**src/rtl/uart_pkg.sv**
```systemverilog
// Shared definitions for the UART receiver: FSM encoding, parity modes and a
// constant-friendly ceil(log2) helper.
package uart_pkg;

  typedef enum logic [2:0] {
    ST_IDLE,
    ST_START,
    ST_DATA,
    ST_PAR,
    ST_STOP
  } rx_state_t;

  localparam int unsigned PAR_NONE = 0;
  localparam int unsigned PAR_EVEN = 1;
  localparam int unsigned PAR_ODD  = 2;

  function automatic int unsigned clog2(input int unsigned v);
    int unsigned r;
    r = 0;
    for (int unsigned i = 0; i < 32; i++) begin
      if ((64'd1 << i) < 64'(v)) r = i + 1;
    end
    return r;
  endfunction

endpackage

```
**src/rtl/uart_rx_sampler.sv**
```systemverilog
// Line synchroniser, bit-period counter and 3-sample majority vote around
// the middle of each bit period.
module uart_rx_sampler
  import uart_pkg::*;
#(
  parameter int unsigned CLKS_PER_BIT = 56
) (
  input  logic sclk_50M,
  input  logic s_rst,
  input  logic rx,
  input  logic run,
  output logic rx_fall_c,
  output logic bit_tick,
  output logic bit_val
);

  localparam int unsigned CW   = clog2(CLKS_PER_BIT);
  localparam int unsigned HALF = CLKS_PER_BIT / 2;

  logic          sync1, sync2, sync_prev;
  logic [CW-1:0] cnt;
  logic          s_a, s_b;

  always_ff @(posedge sclk_50M) begin
    if (s_rst) begin
      sync1     <= 1'b1;
      sync2     <= 1'b1;
      sync_prev <= 1'b1;
      cnt       <= '0;
      s_a       <= 1'b0;
      s_b       <= 1'b0;
    end else begin
      sync1     <= rx;
      sync2     <= sync1;
      sync_prev <= sync2;
      // Counter restarts at each bit boundary and is held at 0 while idle
      if (!run || cnt == CW'(CLKS_PER_BIT - 1)) cnt <= '0;
      else                                      cnt <= cnt + CW'(1);
      if (run && cnt == CW'(HALF - 1)) s_a <= sync2;
      if (run && cnt == CW'(HALF))     s_b <= sync2;
    end
  end

  assign rx_fall_c = sync_prev & ~sync2;
  assign bit_tick  = run && (cnt == CW'(HALF + 1));
  // Third sample is the live synchronised line at the tick
  assign bit_val   = (s_a & s_b) | (s_a & sync2) | (s_b & sync2);

endmodule

```
**src/rtl/uart_rx_param.sv**
```systemverilog
// Parameterised UART receiver with valid/ready output, framing and parity
// error flags, and an overrun pulse when a finished word cannot be stored.
module uart_rx_param
  import uart_pkg::*;
#(
  parameter int unsigned CLKS_PER_BIT = 56,
  parameter int unsigned DATA_BITS    = 8,
  parameter int unsigned PARITY       = 0,
  parameter int unsigned STOP_BITS    = 1
) (
  input  logic                 sclk_50M,
  input  logic                 s_rst,
  input  logic                 rx,
  input  logic                 rx_ready,
  output logic [DATA_BITS-1:0] rx_data,
  output logic                 rx_valid,
  output logic                 frame_err,
  output logic                 parity_err,
  output logic                 overrun
);

  localparam int unsigned IW = 4;

  rx_state_t            state_q, state_n;
  logic [IW-1:0]        idx_q, idx_n;
  logic [DATA_BITS-1:0] shift_q, shift_n;
  logic                 perr_q, perr_n, ferr_q, ferr_n;
  logic [DATA_BITS-1:0] rx_data_n;
  logic                 rx_valid_n, frame_err_n, parity_err_n, overrun_n;
  logic                 run_c, rx_fall_c, bit_tick, bit_val, done_c;

  assign run_c = (state_q != ST_IDLE);

  uart_rx_sampler #(
    .CLKS_PER_BIT(CLKS_PER_BIT)
  ) u_sampler (
    .sclk_50M (sclk_50M),
    .s_rst    (s_rst),
    .rx       (rx),
    .run      (run_c),
    .rx_fall_c(rx_fall_c),
    .bit_tick (bit_tick),
    .bit_val  (bit_val)
  );

  always_comb begin
    state_n      = state_q;
    idx_n        = idx_q;
    shift_n      = shift_q;
    perr_n       = perr_q;
    ferr_n       = ferr_q;
    rx_data_n    = rx_data;
    rx_valid_n   = rx_valid;
    frame_err_n  = frame_err;
    parity_err_n = parity_err;
    overrun_n    = 1'b0;
    done_c       = 1'b0;

    case (state_q)
      ST_IDLE: begin
        if (rx_fall_c) begin
          state_n = ST_START;
          idx_n   = '0;
          perr_n  = 1'b0;
          ferr_n  = 1'b0;
        end
      end
      ST_START: begin
        if (bit_tick) state_n = bit_val ? ST_IDLE : ST_DATA;
      end
      ST_DATA: begin
        if (bit_tick) begin
          shift_n = {bit_val, shift_q[DATA_BITS-1:1]};
          if (idx_q == IW'(DATA_BITS - 1)) begin
            idx_n   = '0;
            state_n = (PARITY != PAR_NONE) ? ST_PAR : ST_STOP;
          end else begin
            idx_n = idx_q + IW'(1);
          end
        end
      end
      ST_PAR: begin
        if (bit_tick) begin
          perr_n  = (PARITY == PAR_ODD) ? ~(^shift_q ^ bit_val) : (^shift_q ^ bit_val);
          state_n = ST_STOP;
        end
      end
      ST_STOP: begin
        if (bit_tick) begin
          ferr_n = ferr_q | ~bit_val;
          // Leave at the mid-sample of the last stop bit to catch a quick next start
          if (idx_q == IW'(STOP_BITS - 1)) begin
            state_n = ST_IDLE;
            done_c  = 1'b1;
          end else begin
            idx_n = idx_q + IW'(1);
          end
        end
      end
      default: state_n = ST_IDLE;
    endcase

    if (rx_valid && rx_ready) rx_valid_n = 1'b0;

    // A held, unaccepted word wins over a newly completed one
    if (done_c) begin
      if (rx_valid && !rx_ready) begin
        overrun_n = 1'b1;
      end else begin
        rx_data_n    = shift_q;
        frame_err_n  = ferr_n;
        parity_err_n = perr_q;
        rx_valid_n   = 1'b1;
      end
    end
  end

  always_ff @(posedge sclk_50M) begin
    if (s_rst) begin
      state_q    <= ST_IDLE;
      idx_q      <= '0;
      shift_q    <= '0;
      perr_q     <= 1'b0;
      ferr_q     <= 1'b0;
      rx_data    <= '0;
      rx_valid   <= 1'b0;
      frame_err  <= 1'b0;
      parity_err <= 1'b0;
      overrun    <= 1'b0;
    end else begin
      state_q    <= state_n;
      idx_q      <= idx_n;
      shift_q    <= shift_n;
      perr_q     <= perr_n;
      ferr_q     <= ferr_n;
      rx_data    <= rx_data_n;
      rx_valid   <= rx_valid_n;
      frame_err  <= frame_err_n;
      parity_err <= parity_err_n;
      overrun    <= overrun_n;
    end
  end

endmodule

```
**config.mk**
```make
export PLATFORM = ihp-sg13g2
export DESIGN_NAME = uart_rx_param
export DESIGN_NICKNAME = d
export VERILOG_FILES = /design/src/rtl/uart_pkg.sv /design/src/rtl/uart_rx_sampler.sv /design/src/rtl/uart_rx_param.sv
export SDC_FILE = /design/constraint.sdc
export NUM_CORES = 1
export LEC_CHECK = 0
export ABC_AREA = 1
export BUFFER_PORTS_ARGS = -buffer_cell sg13g2_buf_2
export CORE_MARGIN = 20
export CORE_UTILIZATION = 54
export CTS_BUF_LIST = sg13g2_buf_4
export DETAILED_ROUTE_END_ITERATION = 10
export PLACE_DENSITY = 0.78
export SETUP_SLACK_MARGIN = 0.4
export SLEW_MARGIN = 20
export SYNTH_ARGS = -nofsm -noshare
export SYNTH_HDL_FRONTEND = slang
export SYNTH_SLANG_ARGS = --single-unit
```
**constraint.sdc**
```tcl
create_clock -name sclk_50M -period 1.23 [get_ports sclk_50M]
set_clock_uncertainty 0.15 [all_clocks]
set_input_delay 0.123 -clock sclk_50M [delete_from_list [all_inputs] [get_ports sclk_50M]]
set_output_delay 0.123 -clock sclk_50M [all_outputs]
set_load 0.03 [all_outputs]
```
==> results.tsv, run 1 <==
stage	metric	value	unit
yosys	Compound-Gate Fraction of Synth Area	15.29	%
power_and_ir_drop	Pleak	107.2	nW
routing	drt wl/cell	19.09	um
yosys	Seq/Total Area, Yosys	54.68	%
grt	vias in the first global route	1682	
min_path	HP Class	input port to flip-flop	
setup_path	Crit-path slowest cell	dfrbpq_2	
floorplanning	initial cell density of the core	58.43	%
power_and_ir_drop	Pwr Total	0.002511	W
timing	Fmax	755.0	MHz
grt	Total Routing Usage GR	6.035	%
timing	final setup TNS	-0.9031	ns
place	IO Port Bufs	15	
timing	pins over their fanout limit	0	
clocking	worst-skew pair later-pin latency	0.23	ns
place	placed instance count	309	
setup_path	CP bufs+invs	5	
routing	1st-pass router iterations	4	
timing	headroom to the max-slew limit	91.72	%
timing	fin crit share	107.7	%
yosys	mux contribution to synthesized area	0	%
timing	# setup viols final	25	
routing	vias	1891	
timing	Final Hold Viols	1	
floorplanning	row count	20	
yosys	post-synthesis simple-gate area fraction	19.09	%
yosys	post-synth cell types	27	
flow_run	max-cap violation count	0	
floorplanning	core area	6133	sq um
outcome	failing checks	hold timing, setup timing	
yosys	synthesized cell area	3583	sq um
routing	Final ANT Viol Nets	0	
setup_path	Worst path max stage delay	0.19	ns
setup_path	critical path endpoint category	flip-flop	
timing	final hold slack	-0.01310	ns
timing	minimum clock period	1.325	ns
clocking	TritonCTS clock tree	done	
place	DP HPWL	4213	um
timing	worst setup margin	-0.09453	ns
cells_and_area	share of cells above drive strength 1	34.37	%
power_and_ir_drop	PwrDens	492.9	nW/um^2
yosys	largest family of logic cells by synthesized area	simple AND/OR/NAND/NOR gates	
grt	first-pass GRT wire length	9727	um
setup_path	family with the most delay on the worst path	buffers and inverters	
routing	DR iter-0 viols	109	
cells_and_area	Final Non-Filler Cells	355	
setup_path	Worst Setup Start Kind	flip-flop	
yosys	Synth warnings	1	
cells_and_area	synth-to-layout area growth	42.13	%
clocking	CTS buffer count	9	
cells_and_area	ant diodes	0	
routing	DRC violations left	0	
setup_path	CP Class	flip-flop to flip-flop	
clocking	CTS clock-pin slew for the worst setup and hold paths	0.05	ns
timing	Slew @ Worst Pin	0.2077	ns
floorplanning	IO Pins	16	
setup_path	CP dominant cell by count	buf_1	
yosys	synthesized area per cell	15.65	sq um
outcome	status	finished, violations left	
yosys	xor and xnor area share after synthesis	3.241	%
timing	max-slew violations	0	
routing	Post-Route WL	6778	um
floorplanning	Die Wd	121.5	um
clocking	Root Buffer	buf_4	
yosys	FF+latch count, synth	40	
floorplanning	die area	14750	sq um
power_and_ir_drop	VDD IR max	0.004286	V
setup_path	WP data required	1.19	ns
clocking	clk buf depth	2	
routing	drt via density	5.327	
setup_path	cells along the critical path	nand2_2, inv_2, nand4_1, buf_2, buf_1, buf_1, a21oi_2, nand2_2, buf_1, nor2_2, nor3_2	
yosys	Synth Instances	229	
grt	initial antenna violation count	0	
grt	grt ovf	0	
clocking	Max H-tree Level	3	
place	Placer Congestion	0.4746	
floorplanning	TAP cells	0	
timing	RSZ-0062 raised after global routing	true	
grt	largest net degree at the start of global routing	9	
setup_path	crit-path max FO	6	
clocking	Clock Sinks	40	
cells_and_area	fin nets	354	
setup_path	CP arrival	1.28	ns
floorplanning	die height	121.5	um
[tightest hold or removal path, stage by stage]
cell and delay [ns]:
buf_2 0.05, nand2b_1 0.11, nor3_2 0.05
[power by group]
group	switching, W	total (W)	internal [W]
registers	0.00000680	0.00177	0.00177
logic	0.0000862	0.000134	0.0000479
clock network	0.000316	0.000601	0.000286
total	0.000409	0.00251	0.00210
[logic make-up after synthesis]
kind of cell,count (synthesis)
AO/OA/AOI/OAI,59
XOR/XNOR,8
buffers and inverters,40
flip-flops,40
other,1
AND/OR/NAND/NOR,81
[metal layers]
metal,routed length (um),track usage (%),up-vias
Metal4,420,0,0
Metal1,-,-,989
Metal2,3568,15.91,831
Metal5,0,0,-
Metal3,2788,9.073,71
[worst paths after layout]
path,cells past startpoint,slack (ns),startpoint,end
max,11,-0.09,u_sampler.cnt[3],idx_q[3]
min,3,-0.01,rx_ready,overrun
max reg2reg,11,-0.09,u_sampler.cnt[3],idx_q[3]
min reg2reg,1,0.12,u_sampler.sync1,u_sampler.sync2
[layout make-up]
cell class	count	area, sq um
clock inverter	7	38.10
tie	40	290.3
clock buffer	9	130.6
inverter	34	223.2
sequential	40	1996
timing repair buffer	77	865.5
fill	214	1040
multi-input combinational	148	1549
[flip-flops by register name, summed over array words and instances (netlist names), 3 cells and up]
name / flops
u_sampler.cnt: 6
shift_q: 8
rx_data: 8
idx_q: 4
state_q: 3
[repair_timing]
item                                    CTS  global route
endpoints found under the hold margin     5             4
hold buffers                              1             1
resized for setup                        34            55
setup buffers                            10            18
endpoints found under the setup margin   40            48
pin swaps                                12            18
[cells in the final DEF, fill, tap and decap left out, drive strengths merged]
cell	synthesis	routed
nand3	7	7
xor2	5	5
dfrbpq	40	40
nand4	4	4
nand2b	7	7
a21oi	31	31
buf	6	84
a22oi	1	1
dlygate4sd3	0	2
nor4	1	1
xnor2	3	3
tiehi	1	40
nor2b	2	2
nand3b	1	1
nand2	28	28
inv	34	41
nor3	8	8
nor2	23	23
o21ai	27	27
[cell usage after synthesis]
master / count / area share, %
a21oi_1: 29 / 7.3
a21oi_2: 2 / 0.81
a22oi_1: 1 / 0.30
buf_1: 2 / 0.41
buf_2: 1 / 0.25
buf_4: 2 / 0.81
buf_8: 1 / 0.66
dfrbpq_1: 40 / 55
inv_1: 32 / 4.9
inv_2: 1 / 0.20
inv_4: 1 / 0.30
nand2_1: 25 / 5.1
nand2_2: 3 / 0.91
nand2b_1: 7 / 1.8
nand3_1: 7 / 1.8
nand3b_1: 1 / 0.35
nand4_1: 4 / 1.2
nor2_1: 19 / 3.8
nor2_2: 4 / 1.2
nor2b_1: 1 / 0.25
nor2b_2: 1 / 0.35
nor3_1: 8 / 2.0
nor4_1: 1 / 0.30
o21ai_1: 27 / 6.8
tiehi: 1 / 0.20
xnor2_1: 3 / 1.2
xor2_1: 5 / 2.0
[metrics by stage]
| stage | hold WS (ns) | setup slack [ns] | utilization [%] | cell area (sq um) |
|---|---|---|---|---|
| 3_5_place_dp | 0.1083 | -0.05217 | 69.23 | 4246 |
| 5_1_grt | -0.02579 | -0.1553 | 83.05 | 5093 |
| 4_1_cts | -0.03634 | -0.03606 | 76.45 | 4688 |
| 3_3_place_gp | 0.1048 | -0.01329 | 69.23 | 4246 |
| 6_report | -0.01310 | -0.09453 | 83.05 | 5093 |
| 2_1_floorplan | 0.06975 | 0.007428 | - | 3934 |
Note: power is estimated with default switching activity, not from simulation.
==> run 2: changes to the inputs <==
--- a/config.mk
+++ b/config.mk
@@ -13,6 +13,7 @@
 export DETAILED_ROUTE_END_ITERATION = 10
 export PLACE_DENSITY = 0.78
 export SETUP_SLACK_MARGIN = 0.4
+export SKIP_CTS_REPAIR_TIMING = 1
 export SLEW_MARGIN = 20
 export SYNTH_ARGS = -nofsm -noshare
 export SYNTH_HDL_FRONTEND = slang
==> results.tsv, run 2 (synthesis results as in run 1) <==
stage	metric	value	unit	change
routing	Metal4 WL	141	um	-66%
timing	max-slew violations	0		unchanged
floorplanning	die area	14750	sq um	unchanged
grt	Total Routing Usage GR	5.659	%	-0.38 points
cells_and_area	ant diodes	0		unchanged
routing	Final ANT Viol Nets	0		unchanged
routing	Metal2 WL	3457	um	-3.1%
setup_path	stages on the worst setup path	9		-2
timing	worst setup margin	-0.05917	ns	+0.03536 ns
clocking	Clock Sinks	40		unchanged
setup_path	Worst Setup Start Kind	flip-flop		
floorplanning	Die Wd	121.5	um	unchanged
setup_path	family with the most delay on the worst path	simple AND/OR/NAND/NOR gates		
grt	grt ovf	0		unchanged
clocking	CTS buffer count	9		unchanged
clocking	TritonCTS clock tree	done		
timing	final setup TNS	-0.2687	ns	+0.6344 ns
setup_path	cells along the critical path	nor2_1, nand3_1, nor2_2, nand2_2, nor2b_2, buf_2, buf_8, o21ai_1, a21oi_1		
power_and_ir_drop	VDD IR max	0.005160	V	+20%
cells_and_area	largest registers	rx_data (8), shift_q (8), u_sampler.cnt (6)		
routing	drt via density	5.198		-2.4%
setup_path	CP bufs+invs	2		-3
cells_and_area	most common cell after layout, fill and taps aside	tiehi		
setup_path	crit-path max FO	6		unchanged
floorplanning	IO Pins	16		unchanged
timing	RSZ-0062 raised after global routing	true		
clocking	worst-skew pair later-pin latency	0.23	ns	about the same
routing	DR iter-0 viols	72		-34%
cells_and_area	synth-to-layout area growth	38.23	%	
timing	headroom to the max-slew limit	89.44	%	-2.3 points
place	IO Port Bufs	15		unchanged
timing	Final Hold Viols	3		+2
setup_path	Crit Reg-Reg Startpoint	idx_q[0]		
flow_run	max-cap violation count	0		unchanged
timing	pins over their fanout limit	0		unchanged
setup_path	WP data required	1.18	ns	about the same
floorplanning	core area	6133	sq um	unchanged
floorplanning	row count	20		unchanged
cells_and_area	share of cells above drive strength 1	30.23	%	-4.1 points
cells_and_area	Post-Layout Inst Area	4953	sq um	-2.7%
place	DP Area	4246	sq um	unchanged
floorplanning	die height	121.5	um	unchanged
setup_path	CP Class	flip-flop to flip-flop		
min_path	hold path depth	4		+1
clocking	Root Buffer	buf_4		
routing	Metal3 WL	2656	um	-4.7%
outcome	status	finished, violations left		
setup_path	worst setup path start	idx_q[0]		
place	DP HPWL	4213	um	unchanged
clocking	clk buf depth	2		unchanged
timing	fin crit share	104.8	%	-2.9 points
power_and_ir_drop	switch share	15.96	%	-0.32 points
routing	Post-Route WL	6260	um	-7.6%
grt	initial antenna violation count	0		unchanged
routing	1st-pass router iterations	4		unchanged
outcome	failing checks	hold timing, setup timing		
routing	vias	1788		-5.4%
floorplanning	initial cell density of the core	58.43	%	unchanged
grt	first-pass GRT wire length	9208	um	-5.3%
grt	largest net degree at the start of global routing	9		unchanged
cells_and_area	fin nets	343		-3.1%
power_and_ir_drop	Comb pwr share	5.2	%	about the same
min_path	hold path start	s_rst		
grt	vias in the first global route	1650		-1.9%
place	Placer Congestion	0.4746		unchanged
setup_path	reg2reg path depth	9		-2
clocking	CTS clock-pin slew for the worst setup and hold paths	0.05	ns	about the same
power_and_ir_drop	Internal	0.002100	W	about the same
timing	final hold slack	-0.02796	ns	-0.01486 ns
routing	DRC violations left	0		unchanged
setup_path	Worst path max stage delay	0.19	ns	about the same
power_and_ir_drop	Net Switching	0.0003988	W	-2.4%
cells_and_area	commonest cells after routing, fill and taps aside	40 x tiehi, 37 x buf_1, 32 x inv_1		
timing	Fmax	775.7	MHz	+2.7%
routing	drt wl/cell	18.20	um	-4.7%
power_and_ir_drop	Reg power frac	70.9	%	+0.2 points
power_and_ir_drop	Clock Power Share	23.9	%	about the same
timing	minimum clock period	1.289	ns	-0.03536 ns
setup_path	Crit-path slowest cell	dfrbpq_1		
setup_path	critical path endpoint category	flip-flop		
place	pre-CTS setup slack	-0.05217	ns	unchanged
timing	# setup viols final	11		-56%
min_path	HP Class	input port to flip-flop		
clocking	Max H-tree Level	3		unchanged
setup_path	CP arrival	1.24	ns	-0.04 ns
power_and_ir_drop	Pleak	115.2	nW	+7.5%
power_and_ir_drop	PwrDens	504.5	nW/um^2	+2.3%
floorplanning	TAP cells	0		unchanged
cells_and_area	fin util	80.77	%	-2.3 points
timing	Slew @ Worst Pin	0.2647	ns	+0.05705 ns
run 2: cell count changes in the layout (fill, tap and decap cells not counted), sizes merged:
| cell | change |
|---|---|
| dlygate4sd3 | -1 |
| buf | -10 |
run 2: area by class of cell:
cell class	instances	area (sq um)
clock buffer	9	130.6
inverter	34	212.3
tie	40	290.3
timing repair buffer	66	782.0
clock inverter	7	38.10
sequential	40	1989
multi-input combinational	148	1511
fill	218	1179
run 2: routing by layer:
layer	GRT usage (%)	up-vias	part of all wire [%]
Metal2	14.37	781	55
Metal3	8.923	37	42
Metal4	0	2	2.3
Metal1	-	968	-
Metal5	0	-	0.064
run 2: worst min-delay path, delay by kind of cell:
family / cells / cell delay [ns]
buffers and inverters: 2 / 0.12
AO/OA/AOI/OAI: 2 / 0.07
run 2: final timing paths:
check / to / slack, ns
min reg2reg: u_sampler.sync2 / 0.12
min: rx_data[0] / -0.03
max reg2reg: frame_err / -0.06
max: frame_err / -0.06
run 2: power by group through the flow:
stage | Combinational (W) | Sequential, W | Clock, W
after floorplan | 0.0000659 | 0.00179 | 0
after global placement | 0.0000905 | 0.00179 | 0
after detailed placement | 0.0000905 | 0.00179 | 0
after CTS | 0.0000910 | 0.00177 | 0.000609
after global routing | 0.000143 | 0.00177 | 0.000671
final | 0.000130 | 0.00177 | 0.000597
run 2: metrics by stage:
step                      hold slack (ns)  power [W]  cells
after floorplan                   0.06975   0.001859    268
after global placement             0.1048   0.001884    309
after detailed placement           0.1083   0.001884    309
after CTS                         -0.1027   0.002471    325
after global routing             -0.03076   0.002585    344
final                            -0.02796   0.002499    344
==> run 3: changes to the inputs <==
--- a/config.mk
+++ b/config.mk
@@ -11,7 +11,7 @@
 export CORE_UTILIZATION = 54
 export CTS_BUF_LIST = sg13g2_buf_4
 export DETAILED_ROUTE_END_ITERATION = 10
-export PLACE_DENSITY = 0.78
+export PLACE_DENSITY_LB_ADDON = 0.1
 export SETUP_SLACK_MARGIN = 0.4
 export SKIP_CTS_REPAIR_TIMING = 1
 export SLEW_MARGIN = 20
==> constraint.sdc (replaced) <==
create_clock -name sclk_50M -period 1.23 [get_ports sclk_50M]
set_clock_uncertainty 0.15 [all_clocks]
set_input_delay 0.369 -clock sclk_50M [delete_from_list [all_inputs] [get_ports sclk_50M]]
set_output_delay 0.369 -clock sclk_50M [all_outputs]
set_load 0.03 [all_outputs]
==> results.tsv, run 3 (synthesis results as in run 1) <==
stage	metric	value	unit	change
outcome	status	finished, violations left		
outcome	failing checks	setup timing		
clocking	TritonCTS clock tree	done		
power_and_ir_drop	switch share	16.06	%	+0.11 points
floorplanning	initial cell density of the core	58.43	%	unchanged
timing	# setup viols final	7		-4
cells_and_area	Seq. cell area	1994	sq um	+0.27%
cells_and_area	fill cell count	233		+6.9%
power_and_ir_drop	Comb pwr share	5.0	%	-0.2 points
cells_and_area	multi-input logic area	1495	sq um	-1.1%
timing	headroom to the max-slew limit	92.30	%	+2.9 points
power_and_ir_drop	Net Switching	0.0004011	W	+0.59%
timing	pins over their fanout limit	0		unchanged
flow_run	max-cap violation count	0		unchanged
power_and_ir_drop	VDD IR max	0.003272	V	-37%
timing	Fmax	779.5	MHz	+0.49%
floorplanning	core area	6133	sq um	unchanged
timing	max-slew violations	0		unchanged
cells_and_area	largest registers	rx_data (8), shift_q (8), u_sampler.cnt (6)		
place	DP Area	4275	sq um	+0.68%
cells_and_area	synth-to-layout area growth	39.90	%	
setup_path	reg2reg path depth	10		+1
routing	DR iter-0 viols	84		+17%
power_and_ir_drop	PwrDens	498.1	nW/um^2	-1.3%
floorplanning	IO Pins	16		unchanged
grt	vias in the first global route	1724		+4.5%
floorplanning	die height	121.5	um	unchanged
place	Placer Congestion	0.4712		-0.72%
grt	largest net degree at the start of global routing	9		unchanged
setup_path	cells along the critical path	nand2_2, inv_2, nand4_1, buf_2, buf_1, o21ai_1, nand2_2, nor2_2, a21oi_1, nor2_1		
timing	Final Hold Viols	0		-3
cells_and_area	share of cells above drive strength 1	30.81	%	+0.58 points
setup_path	critical path endpoint category	flip-flop		
setup_path	CP Class	flip-flop to flip-flop		
cells_and_area	ant diodes	0		unchanged
cells_and_area	most common cell after layout, fill and taps aside	buf_1		
power_and_ir_drop	Clock Power Share	24.0	%	about the same
clocking	Max H-tree Level	3		unchanged
clocking	Clock Sinks	40		unchanged
floorplanning	row count	20		unchanged
routing	vias	1845		+3.2%
setup_path	Crit-path slowest cell	dfrbpq_2		
clocking	worst-skew pair later-pin latency	0.23	ns	about the same
min_path	worst hold endpoint	u_sampler.sync2		
clocking	clk buf depth	2		unchanged
grt	initial antenna violation count	0		unchanged
timing	final setup TNS	-0.1422	ns	+0.1265 ns
floorplanning	TAP cells	0		unchanged
min_path	hold path start	u_sampler.sync1		
place	IO Port Bufs	15		unchanged
power_and_ir_drop	Pleak	109.8	nW	-4.7%
clocking	Root Buffer	buf_4		
grt	Total Routing Usage GR	5.751	%	+0.092 points
setup_path	Worst path max stage delay	0.21	ns	+0.02 ns
power_and_ir_drop	Reg power frac	71.1	%	+0.2 points
routing	drt via density	5.168		-0.57%
clocking	CTS clock-pin slew for the worst setup and hold paths	0.05	ns	about the same
setup_path	CP arrival	1.24	ns	about the same
cells_and_area	Post-Layout Inst Area	5013	sq um	+1.2%
routing	1st-pass router iterations	4		unchanged
floorplanning	die area	14750	sq um	unchanged
cells_and_area	fin nets	356		+3.8%
grt	first-pass GRT wire length	9309	um	+1.1%
timing	fin crit share	104.3	%	-0.51 points
setup_path	CP bufs+invs	3		+1
setup_path	crit-path max FO	4		-2
timing	minimum clock period	1.283	ns	-0.006284 ns
setup_path	WP data required	1.19	ns	about the same
routing	Post-Route WL	6687	um	+6.8%
power_and_ir_drop	Internal	0.002096	W	-0.20%
timing	RSZ-0062 raised after global routing	true		
cells_and_area	commonest cells after routing, fill and taps aside	49 x buf_1, 40 x tiehi, 30 x inv_1		
timing	worst setup margin	-0.05288	ns	+0.006284 ns
routing	Final ANT Viol Nets	0		unchanged
place	DP HPWL	4287	um	+1.7%
setup_path	RR Endpoint	state_q[2]		
min_path	hold path depth	1		-3
setup_path	flop2flop setup slack	-0.05	ns	about the same
routing	drt wl/cell	18.73	um	+2.9%
setup_path	Worst Setup Start Kind	flip-flop		
timing	Slew @ Worst Pin	0.1931	ns	-0.07167 ns
setup_path	Crit Reg-Reg Startpoint	u_sampler.cnt[3]		
clocking	CTS buffer count	9		unchanged
floorplanning	Die Wd	121.5	um	unchanged
grt	grt ovf	0		unchanged
routing	DRC violations left	0		unchanged
min_path	HP Class	flip-flop to flip-flop		
setup_path	CP dominant cell by count	nand2_2		
setup_path	family with the most delay on the worst path	simple AND/OR/NAND/NOR gates		
-- run 3: cell count changes in the layout (fill, tap and decap cells not counted), sizes merged --
| cell | delta |
|---|---|
| buf | +14 |
| dlygate4sd3 | -1 |
-- run 3: through the flow --
| step | total power [W] | hold WS (ns) | utilization (%) | std cells | worst slack, ns |
|---|---|---|---|---|---|
| after floorplan | 0.001869 | 0.1025 | - | 268 | 0.007428 |
| after global placement | 0.001885 | 0.1056 | 69.70 | 314 | -0.0009238 |
| after detailed placement | 0.001887 | 0.1109 | 69.70 | 314 | -0.05285 |
| after CTS | 0.002478 | 0.1250 | 72.46 | 330 | -0.07134 |
| after global routing | 0.002582 | 0.1315 | 81.75 | 357 | -0.1430 |
| final | 0.002497 | 0.1214 | 81.75 | 357 | -0.05288 |
-- run 3: metal layers --
| metal | vias up | wire length, um | GRT usage [%] |
|---|---|---|---|
| Metal2 | 807 | 3797 | 13.94 |
| Metal4 | 2 | 218 | 0.1312 |
| Metal1 | 991 | - | - |
| Metal3 | 45 | 2651 | 9.472 |
| Metal5 | - | 20 | 0 |
-- run 3: power groups by stage --
stage	logic (W)	clock network (W)	registers, W
finish	0.000124	0.000599	0.00177
global route	0.000137	0.000673	0.00177
CTS	0.0000947	0.000614	0.00177
detailed placement	0.0000942	0	0.00179
global placement	0.0000926	0	0.00179
floorplan	0.0000778	0	0.00179
-- run 3: final cells by class --
type | instances | area share [%]
inverter | 34 | 4.452
timing repair buffer | 79 | 16.79
multi-input combinational | 148 | 29.82
clock inverter | 7 | 0.7600
tie | 40 | 5.791
sequential | 40 | 39.78
clock buffer | 9 | 2.606
-- run 3: worst max path at each step --
stage | from | slack (ns) | end | depth (start not counted)
after floorplan | u_sampler.cnt[4] | 0.007 | shift_q[5] | 7
after global placement | u_sampler.cnt[3] | -0.0009 | idx_q[0] | 9
after detailed placement | u_sampler.cnt[3] | -0.05 | idx_q[0] | 9
after CTS | state_q[0] | -0.07 | rx_data[4] | 10
after global routing | u_sampler.cnt[3] | -0.14 | state_q[2] | 10
final | u_sampler.cnt[3] | -0.05 | state_q[2] | 10
